--- src/rtl/cpu_pkg.sv ---
// Shared CPU package: default datapath widths, the NOP encoding and the
// instruction-fetch FSM state encoding used by the fetch stage and its
// hold buffer.
package cpu_pkg;

    // Default program-counter / program-memory address width.
    localparam int CPU_PC_WIDTH = 14;

    // Default instruction-word width.
    localparam int CPU_INSTR_WIDTH = 32;

    // Bubble word presented whenever no real instruction is available.
    localparam logic [31:0] CPU_NOP = 32'h0000_0000;

    // Fetch FSM states.
    typedef enum logic [1:0] {
        FETCH_IDLE = 2'b00,
        FETCH_RUN  = 2'b01,
        FETCH_HOLD = 2'b10
    } fetch_state_e;

endpackage : cpu_pkg

--- src/rtl/fetch_hold_buffer.sv ---
// Hold buffer for the instruction-fetch stage.
// Captures the word presented to the fetch/decode register when the pipeline
// stalls and replays it until the stall is released. The output mux selects
// between the captured copy and the live fetch path.
//
// Ports:
//   clock, reset   - clock and synchronous active-high reset
//   capture        - load the live word/return address/target flag
//   clear          - discard the held contents (redirect)
//   use_hold       - present the held copy instead of the live path
//   live_word/ret/tgt - live fetch path (already bubbled when invalid)
//   word_out/ret_out/tgt_out - selected values towards the pipeline register
module fetch_hold_buffer
    import cpu_pkg::*;
#(
    parameter int PC_WIDTH    = CPU_PC_WIDTH,
    parameter int INSTR_WIDTH = CPU_INSTR_WIDTH
) (
    input  logic                   clock,
    input  logic                   reset,
    input  logic                   capture,
    input  logic                   clear,
    input  logic                   use_hold,
    input  logic [INSTR_WIDTH-1:0] live_word,
    input  logic [PC_WIDTH-1:0]    live_ret,
    input  logic                   live_tgt,
    output logic [INSTR_WIDTH-1:0] word_out,
    output logic [PC_WIDTH-1:0]    ret_out,
    output logic                   tgt_out
);

    logic [INSTR_WIDTH-1:0] hold_word_r;
    logic [PC_WIDTH-1:0]    hold_ret_r;
    logic                   hold_tgt_r;

    // Hold registers: reset and clear win over capture so a redirect in the
    // same cycle as a stall leaves nothing stale behind.
    always_ff @(posedge clock) begin
        if (reset || clear) begin
            hold_word_r <= {INSTR_WIDTH{1'b0}};
            hold_ret_r  <= {PC_WIDTH{1'b0}};
            hold_tgt_r  <= 1'b0;
        end else if (capture) begin
            hold_word_r <= live_word;
            hold_ret_r  <= live_ret;
            hold_tgt_r  <= live_tgt;
        end else begin
            hold_word_r <= hold_word_r;
            hold_ret_r  <= hold_ret_r;
            hold_tgt_r  <= hold_tgt_r;
        end
    end

    // Output selection between the held copy and the live fetch path.
    always_comb begin
        word_out = live_word;
        ret_out  = live_ret;
        tgt_out  = live_tgt;
        if (use_hold) begin
            word_out = hold_word_r;
            ret_out  = hold_ret_r;
            tgt_out  = hold_tgt_r;
        end else begin
            word_out = live_word;
            ret_out  = live_ret;
            tgt_out  = live_tgt;
        end
    end

endmodule : fetch_hold_buffer

--- src/rtl/instruction_fetch.sv ---
// Instruction-fetch stage.
// Owns the program counter and the IDLE/RUN/HOLD fetch FSM, issues
// program-memory reads, and presents the returned word (one cycle after the
// read) to the fetch/decode pipeline register. Stalls replay the current
// word from fetch_hold_buffer; redirects read the target in the same cycle.
//
// Ports:
//   clock, reset          - clock and synchronous active-high reset
//   stall                 - downstream register is holding this cycle
//   take_branch_addr      - redirect request, target on branch_addr
//   pmem_addr, pmem_rd_en - program-memory read address and strobe
//   pmem_data             - read data, valid one cycle after pmem_rd_en
//   instruction_out       - fetched word (NOP when no word is available)
//   return_addr_out       - address of instruction_out plus one
//   take_branch_addr_out  - instruction_out is the first word at a target
//   fetch_valid           - instruction_out is a real instruction
module instruction_fetch
    import cpu_pkg::*;
#(
    parameter int PC_WIDTH    = CPU_PC_WIDTH,
    parameter int INSTR_WIDTH = CPU_INSTR_WIDTH
) (
    input  logic                   clock,
    input  logic                   reset,
    input  logic                   stall,
    input  logic                   take_branch_addr,
    input  logic [PC_WIDTH-1:0]    branch_addr,
    output logic [PC_WIDTH-1:0]    pmem_addr,
    output logic                   pmem_rd_en,
    input  logic [INSTR_WIDTH-1:0] pmem_data,
    output logic [INSTR_WIDTH-1:0] instruction_out,
    output logic [PC_WIDTH-1:0]    return_addr_out,
    output logic                   take_branch_addr_out,
    output logic                   fetch_valid
);

    localparam logic [PC_WIDTH-1:0]    PC_ONE = PC_WIDTH'(1);
    localparam logic [INSTR_WIDTH-1:0] NOP_WORD = INSTR_WIDTH'(CPU_NOP);

    fetch_state_e          state_r;
    fetch_state_e          state_nx_s;
    logic [PC_WIDTH-1:0]   pc_r;
    logic [PC_WIDTH-1:0]   pc_nx_s;

    logic                  rd_en_s;
    logic [PC_WIDTH-1:0]   addr_s;
    logic                  issue_tgt_s;
    logic                  capture_s;
    logic                  clear_s;

    // Context of the read issued last cycle; the word itself arrives on
    // pmem_data and is paired with these registered side values.
    logic                  rd_issued_r;
    logic [PC_WIDTH-1:0]   ret_r;
    logic                  tgt_r;

    logic [INSTR_WIDTH-1:0] live_word_s;
    logic [PC_WIDTH-1:0]    live_ret_s;
    logic                   live_tgt_s;
    logic                   use_hold_s;

    // FSM state and program counter.
    always_ff @(posedge clock) begin
        if (reset) begin
            state_r <= FETCH_IDLE;
            pc_r    <= {PC_WIDTH{1'b0}};
        end else begin
            state_r <= state_nx_s;
            pc_r    <= pc_nx_s;
        end
    end

    // Next-state, next-pc and read-request decode. A redirect outranks a
    // stall; pc arithmetic wraps naturally at PC_WIDTH bits.
    always_comb begin
        state_nx_s  = state_r;
        pc_nx_s     = pc_r;
        rd_en_s     = 1'b0;
        addr_s      = pc_r;
        issue_tgt_s = 1'b0;
        capture_s   = 1'b0;
        clear_s     = 1'b0;
        if (reset) begin
            state_nx_s = FETCH_IDLE;
        end else begin
            case (state_r)
                FETCH_IDLE: begin
                    rd_en_s    = 1'b1;
                    addr_s     = pc_r;
                    pc_nx_s    = pc_r + PC_ONE;
                    state_nx_s = FETCH_RUN;
                end
                FETCH_RUN: begin
                    if (take_branch_addr) begin
                        rd_en_s     = 1'b1;
                        addr_s      = branch_addr;
                        pc_nx_s     = branch_addr + PC_ONE;
                        issue_tgt_s = 1'b1;
                        clear_s     = 1'b1;
                        state_nx_s  = FETCH_RUN;
                    end else if (stall) begin
                        capture_s  = 1'b1;
                        state_nx_s = FETCH_HOLD;
                    end else begin
                        rd_en_s    = 1'b1;
                        addr_s     = pc_r;
                        pc_nx_s    = pc_r + PC_ONE;
                        state_nx_s = FETCH_RUN;
                    end
                end
                FETCH_HOLD: begin
                    if (take_branch_addr) begin
                        rd_en_s     = 1'b1;
                        addr_s      = branch_addr;
                        pc_nx_s     = branch_addr + PC_ONE;
                        issue_tgt_s = 1'b1;
                        clear_s     = 1'b1;
                        state_nx_s  = FETCH_RUN;
                    end else if (stall) begin
                        state_nx_s = FETCH_HOLD;
                    end else begin
                        // Held word is still shown this cycle; the next
                        // word is requested now so it lands right after.
                        rd_en_s    = 1'b1;
                        addr_s     = pc_r;
                        pc_nx_s    = pc_r + PC_ONE;
                        state_nx_s = FETCH_RUN;
                    end
                end
                default: begin
                    state_nx_s = FETCH_IDLE;
                end
            endcase
        end
    end

    // Side information travelling alongside the outstanding read.
    always_ff @(posedge clock) begin
        if (reset) begin
            rd_issued_r <= 1'b0;
            ret_r       <= {PC_WIDTH{1'b0}};
            tgt_r       <= 1'b0;
        end else begin
            rd_issued_r <= rd_en_s;
            ret_r       <= addr_s + PC_ONE;
            tgt_r       <= issue_tgt_s;
        end
    end

    // Live path: returned word when a read is outstanding, otherwise a bubble.
    always_comb begin
        live_word_s = NOP_WORD;
        live_ret_s  = {PC_WIDTH{1'b0}};
        live_tgt_s  = 1'b0;
        if (rd_issued_r && !reset) begin
            live_word_s = pmem_data;
            live_ret_s  = ret_r;
            live_tgt_s  = tgt_r;
        end else begin
            live_word_s = NOP_WORD;
            live_ret_s  = {PC_WIDTH{1'b0}};
            live_tgt_s  = 1'b0;
        end
    end

    assign use_hold_s = (state_r == FETCH_HOLD) && !reset;

    fetch_hold_buffer #(
        .PC_WIDTH    (PC_WIDTH),
        .INSTR_WIDTH (INSTR_WIDTH)
    ) u_hold (
        .clock     (clock),
        .reset     (reset),
        .capture   (capture_s),
        .clear     (clear_s),
        .use_hold  (use_hold_s),
        .live_word (live_word_s),
        .live_ret  (live_ret_s),
        .live_tgt  (live_tgt_s),
        .word_out  (instruction_out),
        .ret_out   (return_addr_out),
        .tgt_out   (take_branch_addr_out)
    );

    assign pmem_addr   = addr_s;
    assign pmem_rd_en  = rd_en_s;
    assign fetch_valid = !reset && (use_hold_s || rd_issued_r);

endmodule : instruction_fetch

--- config.mk ---
export PLATFORM = asap7
export DESIGN_NAME = instruction_fetch
export DESIGN_NICKNAME = d
export VERILOG_FILES = /design/src/rtl/cpu_pkg.sv /design/src/rtl/fetch_hold_buffer.sv /design/src/rtl/instruction_fetch.sv
export SDC_FILE = /design/constraint.sdc
export NUM_CORES = 1
export LEC_CHECK = 0
export BUFFER_PORTS_ARGS = -buffer_cell BUFx2_ASAP7_75t_R
export CORE_MARGIN = 1.2
export CORE_UTILIZATION = 35
export CORNER = TC
export CTS_CLUSTER_DIAMETER = 8
export DETAILED_ROUTE_END_ITERATION = 7
export MAX_ROUTING_LAYER = M5
export PLACE_DENSITY = 0.58
export SLEW_MARGIN = 25
export SYNTH_ARGS = -nofsm -noshare
export SYNTH_HDL_FRONTEND = slang
export SYNTH_SLANG_ARGS = --single-unit
--- constraint.sdc ---
# times in ps, capacitances in fF
create_clock -name clock -period 290 [get_ports clock]
set_input_delay 58 -clock clock [delete_from_list [all_inputs] [get_ports clock]]
set_output_delay 58 -clock clock [all_outputs]
set_load 1 [all_outputs]
---- Word level (Yosys, flattened, before mapping) ----
Index checks and enable logic that the tools add are counted.
word-level totals
  register bits ........................... 79
  latch bits .............................. 0
  RAM bits ................................ 0
  memory bits (read-only) ................. 0
  input port bits ......................... 50
  output and inout bits ................... 63
  word-level logic and storage cells ...... 50
  memories ................................ 0
cells by class
  add/subtract/negate cells ............... 3
  multipliers ............................. 0
  divide/modulo/power cells ............... 0
  $lt $le $gt $ge ......................... 0
  eq/ne operators ......................... 3
  shift-type cells ........................ 0
  muxes and demuxes ....................... 26
  bitwise operators ....................... 0
  reductions and logical operators ........ 10
operators by type and width
  cell                                                    number
  2-to-1 mux 14 bit                                       7
  2-to-1 mux 32 bit                                       2
  adder 14 x 1 -> 14 bit (second input constant)          3
  one-hot mux 14 bit (2 select lines)                     1
  2-to-1 mux 1 bit                                        12
  2-to-1 mux 2 bit                                        2
  one-hot mux 2 bit (2 select lines)                      1
  logical AND 1 bit                                       3
  inequality test 3 x 2 -> 1 bit (second input constant)  1
  == test 2 x 1 -> 1 bit (second input constant)          1
  == test 2 bit (second input constant)                   1
  logical NOT 2 bit                                       1
  logical OR 1 bit                                        2
  one-hot mux 1 bit (2 select lines)                      1
  AND reduction 2 bit                                     1
  nonzero test 2 bit                                      1
  OR reduction 2 bit                                      1
  logical NOT 1 bit                                       1

---- Depth between registers and ports, before layout ----
Gate-level depths: netlist of run 1.
  depth in word-level cells ............... 5
  mapped depth ............................ 10
  gate-level depth less buffers ........... 8

---- Cells and area by module ----
From an unflattened synthesis of run 1, not the netlist that was laid out.
second synthesis, totals
  cell total of the unflattened synthesis .. 594
  area, all modules ....................... 73.439 sq um
by module, submodules not included
  module             instances  cells each  area each (sq um)  seq. area each (sq um)
  instruction_fetch  1          331         38.477             9.331
  fetch_hold_buffer  1          263         34.963             13.705

---- Worst setup path before layout of run 1 ----
OpenSTA, ideal clock, no wires.
  kind .................................... reg2reg
  start point ............................. reg state_r[1]
  end point ............................... reg ret_r[13]
  library setup time ...................... 20.6 ps
  data arrival time ....................... 300.2 ps
  required time ........................... 269.4 ps
  path slack .............................. -30.8 ps
  stages on the path, launching flop included .. 8
  path buffers ............................ 1
  period minus slack after synthesis ...... 320.8 ps
  cell sequence ........................... DFFHQNx1 > XNOR2x1 > OR5x1 > AO22x1 > BUFx6f > OR3x1 > OR5x1 > OAI21x1
on the way
  word-level cells in the longest chain between the ends .. 5
  elaborated cells between the ends (all ways) .. 6
  classes of those cells .................. add/sub: 1; eq/ne: 2; mux: 2; reduce/logical: 1
ends and longest elaborated chain
  item                                                            RTL line                  text
  from (decl)                                                     instruction_fetch.sv:40   fetch_state_e state_r;
  from (signal assigned)                                          instruction_fetch.sv:68   state_r <= state_nx_s;
  == test 2 bit / == test 2 x 1 -> 1 bit (equally long branches)  instruction_fetch.sv:86   case (state_r)
  OR reduction 2 bit (no line) (*)                                -
  2-to-1 mux 14 bit (*)                                           -
  2-to-1 mux 14 bit (*)                                           instruction_fetch.sv:83   if (reset) begin
  adder 14 x 1 -> 14 bit (*)                                      instruction_fetch.sv:145  ret_r <= addr_s + PC_ONE;
  to (signal assigned)                                            instruction_fetch.sv:141  ret_r <= {PC_WIDTH{1'b0}};
  to (signal assigned)                                            instruction_fetch.sv:145
  to (decl)                                                       instruction_fetch.sv:54   logic [PC_WIDTH-1:0] ret_r;
Mark *: on every way between the ends. The rest lies on a longest branch, timed or not.
A chain may end at the register's enable or synchronous reset.

---- Worst setup path in the final report of run 1 ----
  start point ............................. reg state_r[1]
  end point ............................... out pmem_addr[10]
on the way
  word-level cells in the longest chain between the ends .. 4
  elaborated cells between the ends (all ways) .. 5
  classes of those cells .................. eq/ne: 2; mux: 2; reduce/logical: 1
ends and longest elaborated chain
  item                                                            RTL line                 text
  == test 2 bit / == test 2 x 1 -> 1 bit (equally long branches)  instruction_fetch.sv:86
  OR reduction 2 bit (no line) (*)                                -
  2-to-1 mux 14 bit (*)                                           -
  2-to-1 mux 14 bit (*)                                           instruction_fetch.sv:83
  to (decl)                                                       instruction_fetch.sv:28  output logic [PC_WIDTH-1:0] pmem_addr,
Marked as above.

==> results of run 1 <==
-- cell families after synthesis --
logic type	share of synthesized area (%)
buffers and inverters	7.56
and+or+nand+nor	33.6
AOI/OAI and AO/OA	24.1
xor gates and xnor gates	4.24
DFF	30.2
adders and majority gates	0.344
-- sequential cells by signal, summed over array words and instances, names as in the netlist --
register,cells
state_r,2
ret_r,14
pc_r,14
rd_issued_r,1
u_hold.hold_word_r,32
tgt_r,1
u_hold.hold_ret_r,14
u_hold.hold_tgt_r,1
-- path summary, 6_finish.rpt --
path                            cells after the start                     end  slack [ps]            startpoint
worst min register to register                      2    u_hold.hold_ret_r[2]          69  u_hold.hold_ret_r[2]
worst min-delay path                                3  u_hold.hold_word_r[18]          25         pmem_data[18]
worst max-delay path                                7           pmem_addr[10]         -75            state_r[1]
worst max register to register                     10                ret_r[9]         -53            state_r[1]
-- power groups by stage --
stage / Combinational (mW) / Sequential [mW] / Clock, mW
detailed placement: 0.190 / 0.356 / 0
floorplan: 0.122 / 0.357 / 0
CTS: 0.220 / 0.342 / 0.278
global placement: 0.188 / 0.356 / 0
global route: 0.251 / 0.342 / 0.288
finish: 0.241 / 0.342 / 0.275
-- timing repair --
action                     CTS  global route
setup endpoints to repair   75           126
hold endpoints to repair     0             0
resized for setup          123            64
setup buffers               32            33
pin swaps                   39            54
gates cloned                 5            11
-- metal layers --
layer	vias up	routed length (µm)	share of wire, %	track usage [%]
M1	2678	-	-	-
M2	3592	851	40	18.4
M3	370	1070	50	16.8
M4	96	142	6.6	1.80
M5	0	83	3.9	2.70
M6	0	0	0	-
M7	-	0	0	-
-- cell usage after synthesis --
| cell type | count |
|---|---|
| BUFx3 | 3 |
| AOI211x1 | 2 |
| OR5x1 | 5 |
| DFFHQNx1 | 79 |
| MAJx2 | 2 |
| OAI21x1 | 6 |
| XOR2x2 | 7 |
| AO21x1 | 24 |
| BUFx2 | 49 |
| OA211x2 | 6 |
| INVx4 | 1 |
| XNOR2x1 | 2 |
| AND2x2 | 25 |
| BUFx12f | 1 |
| AND4x1 | 6 |
| AND3x1 | 77 |
| OA21x2 | 110 |
| OR2x2 | 3 |
| BUFx6f | 3 |
| AOI21x1 | 4 |
| AO31x2 | 4 |
| INVx1 | 25 |
| AO22x1 | 5 |
| AND5x1 | 1 |
| NAND2x1 | 13 |
| XNOR2x2 | 11 |
| OR3x1 | 41 |
| OAI22x1 | 4 |
| AO221x1 | 5 |
| INVx2 | 1 |
| NOR2x1 | 105 |
| NOR3x1 | 2 |
| AND3x4 | 1 |
| OR4x1 | 6 |
| OR3x2 | 1 |
-- area by class of cell --
type / instances / share of cell area (%)
Sequential cell: 79 / 21.3
Clock inverter: 3 / 0.471
Tap cell: 108 / 2.91
Multi-Input combinational cell: 480 / 45.2
Timing Repair Buffer: 278 / 26.9
Inverter: 27 / 1.27
Clock buffer: 13 / 1.91
-- worst max-delay path, stage by stage, from the launching register on --
cell and delay [ps]:
DFFHQNx1 63, BUFx3 30, XOR2x2 40, BUFx6f 20
AND4x1 34, BUFx3 20, AOI21x1 11, BUFx3 22
-- per-stage QoR --
| step | std cells | power (mW) |
|---|---|---|
| floorplan | 640 | 0.478 |
| global placement | 895 | 0.544 |
| detailed placement | 895 | 0.546 |
| CTS | 948 | 0.840 |
| global route | 988 | 0.881 |
| finish | 988 | 0.859 |
==> impl_metrics.json, run 1 <==
{
  "run_status": "finished with violations",
  "violations": "setup timing",
  "grt_overflow": 0,
  "num-fill-cells": 1131,
  "port_buffers": 112,
  "syn_avg_cell_area_um2": 0.119,
  "pwr-share-comb_pct": 28.1,
  "p_leak_nw": 127,
  "numCtsBuffers": 9,
  "skew_ps": 3.96,
  "synth_top_area_share_pct": 30.2,
  "setup_violations": 135,
  "fin_setup_tns_ps": -5646,
  "clkSlewWorstSetupHoldPaths_ps": 30,
  "drive_gt1_share_pct": 55.7,
  "p_int_uw": 618,
  "regArea_um2": 23.0,
  "peakVddDrop_mv": 2.69,
  "core_area_um2": 214,
  "drtIter0Drc": 132,
  "switching_share_pct": 28.0,
  "rows": 54,
  "root_buffer": "BUFx4",
  "cts.sinks": 79,
  "min_path_type": "input port to register",
  "power_per_cell_area_nw_per_um2": 7930,
  "synthesis.area_um2": 76.4,
  "dieArea_um2": 295,
  "pre_cts_slack_ps": -21.7,
  "antenna_cells": 0,
  "dieWidth_um": 17.2,
  "synth_nets": 690,
  "post-route-period-util_pct": 126,
  "p_clk_share_pct": 32.1,
  "grt_pass1_vias": 6419,
  "cp.arrival_ps": 307,
  "hold_viol_final": 0,
  "drtAntennaViolNets": 0,
  "via_per_inst": 6.82,
  "path_class": "register to primary output",
  "post-route-worst-setup-slack_ps": -74.8,
  "multi_input_area_um2": 49.0,
  "ys_seq_area_share_pct": 30.2,
  "start_util_pct": 35.7,
  "drtPass1Iterations": 4,
  "critPathRequiredTime_ps": 232,
  "drt_wl_total_um": 2150,
  "worst_slew_pin_slew_ps": 83.9,
  "placed_cell_area_um2": 92.3,
  "clock_latency_ps": 65,
  "layout_min_cycle_time_ps": 365,
  "final_nets": 925,
  "p_sw_uw": 240,
  "drc_errors": 0,
  "num_vias": 6736,
  "dp_hpwl_um": 1460,
  "mostFrequentLayoutCell": "BUFx3",
  "cts_tree": "built",
  "critical_path_peak_fanout": 4,
  "maxCapViolations": 0,
  "ios": 113,
  "startpoint_type": "register",
  "yosys.area.top_type": "DFFHQNx1",
  "yosys-top-cells-area": "DFFHQNx1, OA21x2, NOR2x1, AND3x1, OR3x1",
  "ys_warn_count": 1,
  "die_h_um": 17.2,
  "max_clock_freq_mhz": 2740,
  "utilization_pct": 50.6,
  "endpoint_kind": "primary output",
  "syn2layout_area_growth_pct": 41.7,
  "fin_area_um2": 108,
  "p_seq_share_pct": 39.8,
  "htree_levels": 3,
  "slew_violations": 0,
  "fin_hold_ws_ps": 24.7,
  "max-slew-margin-rel_pct": 73.8,
  "grt_pass1_wl_um": 3190,
  "gp_congestion": 0.611,
  "postSynthRegisterBits": 79,
  "cts_hold_buf": 0,
  "wl_per_cell_um": 2.18,
  "clock_path_buffers": 2,
  "final_cell_mix": "BUFx3, OA21x2, NOR2x1, DFFHQNx1, AND3x1",
  "rsz0062_at_grt": "yes",
  "grt_max_degree": 38,
  "ys_types": 35,
  "grtUsageTotal_pct": 10.7,
  "synthCells": 640
}
No activity file was read; power rests on OpenSTA's default activity.
==> run 2: changes to the inputs <==
Settings changed: PLACE_DENSITY 0.58 to 0.56.
Clock period 290 ps to 391 ps, I/O delays scaled along.
==> run 2 against run 1 <==
Effect of this change:
- the run now ends clean
- cell count is 14% lower
- clock-buffer cell count is 1 lower
- non-clock buffer count is 137 lower
- first-iteration DRC count did not move
- worst hold slack improved by 23 ps
- largest cell class unchanged
==> impl_metrics.json, run 2 (synthesized netlist as in run 1, its figures left out) <==
{
  "worst_slew_pin_slew_ps": 143,
  "wl_per_cell_um": 2.18,
  "drtPass1Iterations": 4,
  "startpoint_type": "register",
  "grt_max_degree": 80,
  "drtIter0Drc": 132,
  "maxCapViolations": 0,
  "p_clk_share_pct": 30.5,
  "cpMaxStageDelayCell": "DFFHQNx1",
  "rr_startpoint": "state_r[1]",
  "cp_cell_sequence": "XNOR2x1 -> OR3x2 -> INVx3 -> NOR2x1 -> AO21x1 -> BUFx3",
  "largest_register_ff_count": 32,
  "cts.sinks": 79,
  "run_status": "completed",
  "dieWidth_um": 17.2,
  "fin_hold_ws_ps": 48.1,
  "cp.arrival_ps": 307,
  "p_leak_nw": 83.9,
  "syn2layout_area_growth_pct": 15.6,
  "final_nets": 787,
  "port_buffers": 112,
  "slew_violations": 0,
  "hold_start": "pmem_data[7]",
  "critPathLaunch": "state_r[1]",
  "fin_area_um2": 88.3,
  "clkSlewWorstSetupHoldPaths_ps": 26,
  "power_per_cell_area_nw_per_um2": 6220,
  "skew_ps": 4.71,
  "critical_path_peak_fanout": 7,
  "post-route-worst-setup-slack_ps": 5.93,
  "dp.cells": 822,
  "switching_share_pct": 28.7,
  "drt_wl_total_um": 1850,
  "max_stage_delay_ps": 68,
  "cts_hold_buf": 0,
  "via_per_inst": 7.08,
  "clock_path_buffers": 2,
  "drtAntennaViolNets": 0,
  "max_clock_freq_mhz": 2600,
  "drive_gt1_share_pct": 45.8,
  "dieArea_um2": 295,
  "drc_errors": 0,
  "layout_min_cycle_time_ps": 385,
  "rsz0062_at_grt": "yes",
  "p_int_uw": 392,
  "core_area_um2": 214,
  "p_seq_share_pct": 46.5,
  "final_cell_mix": "BUFx2, OA21x2, NOR2x1, DFFHQNx1, AND3x1",
  "grt_pass1_wl_um": 2890,
  "hold_viol_final": 0,
  "grtUsageTotal_pct": 9.61,
  "pwr-share-comb_pct": 23.0,
  "max-slew-margin-rel_pct": 55.4,
  "htree_levels": 3,
  "min_path_type": "input port to register",
  "peakVddDrop_mv": 1.61,
  "clock_latency_ps": 65,
  "root_buffer": "BUFx4",
  "numCtsBuffers": 9,
  "placed_cell_area_um2": 85.0,
  "endpoint_kind": "primary output",
  "grt_pass1_vias": 5695,
  "gp_congestion": 0.655,
  "rows": 54,
  "antenna_cells": 0,
  "mostFrequentLayoutCell": "BUFx2",
  "grt_overflow": 0,
  "setup_violations": 0,
  "p_sw_uw": 158,
  "ios": 113,
  "pre_cts_slack_ps": 37.8,
  "dp_hpwl_um": 1290,
  "stdcell_count": 848,
  "die_h_um": 17.2,
  "post-route-period-util_pct": 98.5,
  "start_util_pct": 35.7,
  "num_vias": 6008,
  "regMostFlops": "u_hold.hold_word_r",
  "critPathRequiredTime_ps": 313,
  "path_class": "register to primary output",
  "cts_tree": "built"
}
run 2: changes by cell type in the layout (fill, tap and decap cells not counted), sizes merged:
cell	previous run	this run
CKINVDC	1	0
OA21	111	110
MAJ	3	2
INV	29	30
BUF	291	153
run 2: layout make-up:
type	count	area, µm²
repair buffers	141	11.1
clock inverters	2	0.146
inverters	27	1.31
flip-flops and latches	79	23.0
well taps	108	3.15
multi-input cells	478	47.8
repair inverters	1	0.0729
fillers	1145	126
clock buffers	12	1.63
run 2: repair_timing:
item | in CTS | in global routing
pin swaps | 2 | 4
setup buffers | 3 | 8
setup endpoints to repair | 58 | 54
cloned | 0 | 1
gates resized for setup | 3 | 18
run 2: path summary, 6_finish.rpt:
path                                              end  slack [ps]  cells after the start
worst min register to register               pc_r[13]          69                      1
worst max register to register              ret_r[13]          41                      8
worst min-delay path            u_hold.hold_word_r[7]          48                      3
worst max-delay path                    pmem_addr[13]           6                      6
run 2: metal layers:
layer | global-route usage [%] | wire length [µm] | vias to the layer above
M1 | - | - | 2396
M2 | 16.4 | 742 | 3202
M3 | 14.6 | 882 | 309
M4 | 1.87 | 127 | 101
M5 | 3.09 | 99 | 0
M6 | - | 0 | 0
M7 | - | 0 | -
run 2: power by group through the flow:
| stage | Clock [mW] | Combinational [mW] | Sequential [mW] |
|---|---|---|---|
| finish | 0.168 | 0.126 | 0.256 |
| global route | 0.177 | 0.132 | 0.256 |
| CTS | 0.169 | 0.121 | 0.255 |
| detailed placement | 0 | 0.120 | 0.266 |
| global placement | 0 | 0.119 | 0.266 |
| floorplan | 0 | 0.0901 | 0.264 |
run 2: worst max-delay path: cells and delay by family, from the launching register on:
kind,cells,cell delay [ps]
AO/OA/AOI/OAI,1,30
flip-flops,1,68
AND/OR/NAND/NOR,2,67
buffers and inverters,2,47
XOR/XNOR,1,31
run 2: through the flow:
stage / TNS (ps) / total power [mW] / utilization [%]
CTS: -2.11 / 0.545 / 40.7
global route: -16.3 / 0.566 / 41.2
floorplan: 0 / 0.355 / -
detailed placement: 0 / 0.386 / 39.7
global placement: 0 / 0.385 / 39.7
finish: 0 / 0.549 / 41.2
==> run 3: changes to the inputs <==
Settings changed: SYNTH_HIERARCHICAL set to 1, SYNTH_MINIMUM_KEEP_SIZE set to 0.
==> run 3 against run 2 <==
Effect of this change:
- sequential share of layout area is 0.70 points higher
- synthesized area is 3.9% lower
- global-route usage is 0.89 points lower
- highest routed layer unchanged
==> impl_metrics.json, run 3 <==
{
  "drt_wl_total_um": 1600,
  "final_cell_mix": "BUFx2, NAND2x1, DFFHQNx1, OA21x2, OA211x2",
  "stdcell_count": 811,
  "fin_hold_ws_ps": 49.8,
  "p_clk_share_pct": 31.2,
  "cp.arrival_ps": 308,
  "path_class": "register to primary output",
  "critPathRequiredTime_ps": 313,
  "peakVddDrop_mv": 2.55,
  "run_status": "completed",
  "drc_errors": 0,
  "layout_min_cycle_time_ps": 386,
  "switching_share_pct": 28.3,
  "maxCapViolations": 0,
  "antenna_cells": 0,
  "ys_types": 41,
  "post-route-worst-setup-slack_ps": 5.00,
  "dp_hpwl_um": 1190,
  "p_seq_share_pct": 46.9,
  "hold_viol_final": 0,
  "power_uw": 562,
  "skew_ps": 4.10,
  "drtAntennaViolNets": 0,
  "core_area_um2": 206,
  "yosysMostFrequentCell": "NAND2x1",
  "hold_depth": 3,
  "synth_top_area_share_pct": 31.4,
  "yosys.area.top_type": "DFFHQNx1",
  "drtPass1Iterations": 4,
  "rsz0062_at_grt": "yes",
  "syn_avg_cell_area_um2": 0.124,
  "grtUsageTotal_pct": 8.73,
  "root_buffer": "BUFx4",
  "via_per_inst": 6.72,
  "grt_pass1_wl_um": 2500,
  "rows": 53,
  "clock_path_buffers": 2,
  "worst_slew_pin_slew_ps": 121,
  "die_h_um": 16.9,
  "ff2ff_path_depth": 8,
  "syn2layout_area_growth_pct": 17.2,
  "clock_latency_ps": 65,
  "synthesis.area_um2": 73.4,
  "htree_levels": 3,
  "yosys-top-cells-area": "DFFHQNx1, NAND2x1, OA211x2, OA21x2, AND2x2",
  "clkSlewWorstSetupHoldPaths_ps": 26,
  "postSynthRegisterBits": 79,
  "num_vias": 5449,
  "endpoint_kind": "primary output",
  "grt_overflow": 0,
  "cts_hold_buf": 0,
  "synthCells": 594,
  "ios": 113,
  "post-route-period-util_pct": 98.7,
  "drive_gt1_share_pct": 52.5,
  "numCtsBuffers": 9,
  "dieWidth_um": 16.9,
  "p_sw_uw": 159,
  "ys_seq_area_share_pct": 31.4,
  "cts.sinks": 79,
  "pwr-share-comb_pct": 21.9,
  "max_clock_freq_mhz": 2590,
  "num-fill-cells": 1087,
  "ys_warn_count": 33,
  "dieArea_um2": 285,
  "grt_pass1_vias": 5140,
  "start_util_pct": 35.6,
  "startpoint_type": "register",
  "synthArstFlopShare_pct": 0,
  "grt_max_degree": 48,
  "min_path_type": "input port to register",
  "gp_congestion": 0.571,
  "regMostFlops": "u_hold/hold_word_r",
  "p_int_uw": 403,
  "dp.cells": 782,
  "final_nets": 750,
  "synthFlopType": "DFFHQNx1",
  "critical_path_peak_fanout": 7,
  "mostFrequentLayoutCell": "BUFx2",
  "max-slew-margin-rel_pct": 62.2,
  "yosys-top-cells-count": "NAND2x1, DFFHQNx1, OA21x2",
  "synth_nets": 644,
  "p_leak_nw": 86.9,
  "slew_violations": 0,
  "power_per_cell_area_nw_per_um2": 6530,
  "pre_cts_slack_ps": 32.2,
  "drtIter0Drc": 176,
  "fin_setup_tns_ps": 0,
  "setup_violations": 0,
  "largest_register_ff_count": 32,
  "cts_tree": "built",
  "port_buffers": 112,
  "wl_per_cell_um": 1.97
}
## run 3: changes by cell type in the layout (fill, tap and decap cells not counted), moves of 33 or more
cell	change
AND3x1	-56
NAND2x1	+92
NOR2x1	-74
OA211x2	+47
OA21x2	-55
OR3x1	-33
## run 3: worst paths after layout
check,startpoint,end,slack (ps)
worst max register to register,state_r[1],ret_r[8],49
worst min-delay path,stall,state_r[1],50
worst max-delay path,state_r[1],pmem_addr[3],5
worst min register to register,pc_r[12],pc_r[12],66
## run 3: area by class of cell
cell class | instances | area, µm² | area share [%]
Timing Repair Buffer | 144 | 11.6 | 13.5
Clock buffer | 12 | 1.59 | 1.85
Sequential cell | 79 | 23.1 | 26.8
Tap cell | 106 | 3.09 | 3.59
Inverter | 24 | 1.09 | 1.27
Clock inverter | 4 | 0.408 | 0.474
Multi-Input combinational cell | 442 | 45.3 | 52.6
## run 3: worst max-delay path, cell delays in order (launching register included)
cell and delay (ps):
DFFHQNx2 73, XNOR2x1 29, OR3x1 35, INVx1 15, BUFx3 27, AND2x4 23, OR2x2 22, BUFx3 18
## run 3: layer usage
layer	vias up	wire length [µm]	part of all wire, %	GRT usage (%)
M1	2250	-	-	-
M2	2866	698	44	16.2
M3	258	719	45	12.6
M4	75	110	6.9	1.75
M5	0	68	4.3	2.26
M6	0	0	0	-
M7	-	0	0	-
## run 3: cells by family after synthesis
| kind of cell | count (synthesis) | synth area share [%] |
|---|---|---|
| simple gates | 252 | 30.8 |
| compound gates | 169 | 25.9 |
| flops | 79 | 31.4 |
| buf+inv | 74 | 7.62 |
| xor+xnor | 18 | 3.95 |
| fa+ha+maj | 2 | 0.357 |
## run 3: repair_timing
item / in CTS / in global routing
pin swaps: 1 / 4
setup buffers: 3 / 9
cloned: 0 / 1
setup endpoints to repair: 57 / 49
resized for setup: 4 / 12
## run 3: metrics by stage
| step | utilization (%) | area, µm² |
|---|---|---|
| 6_report | 41.7 | 86.1 |
| 5_1_grt | 41.7 | 86.1 |
| 4_1_cts | 41.1 | 84.8 |
| 3_5_place_dp | 40.0 | 82.4 |
| 3_3_place_gp | 40.0 | 82.4 |
| 2_1_floorplan | - | 73.4 |
## run 3: power groups by stage
stage | clock (mW) | sequential (mW) | combinational (mW)
6_report | 0.175 | 0.264 | 0.123
5_1_grt | 0.187 | 0.264 | 0.130
4_1_cts | 0.179 | 0.264 | 0.119
3_5_place_dp | 0 | 0.274 | 0.117
3_3_place_gp | 0 | 0.274 | 0.116
2_1_floorplan | 0 | 0.273 | 0.0893
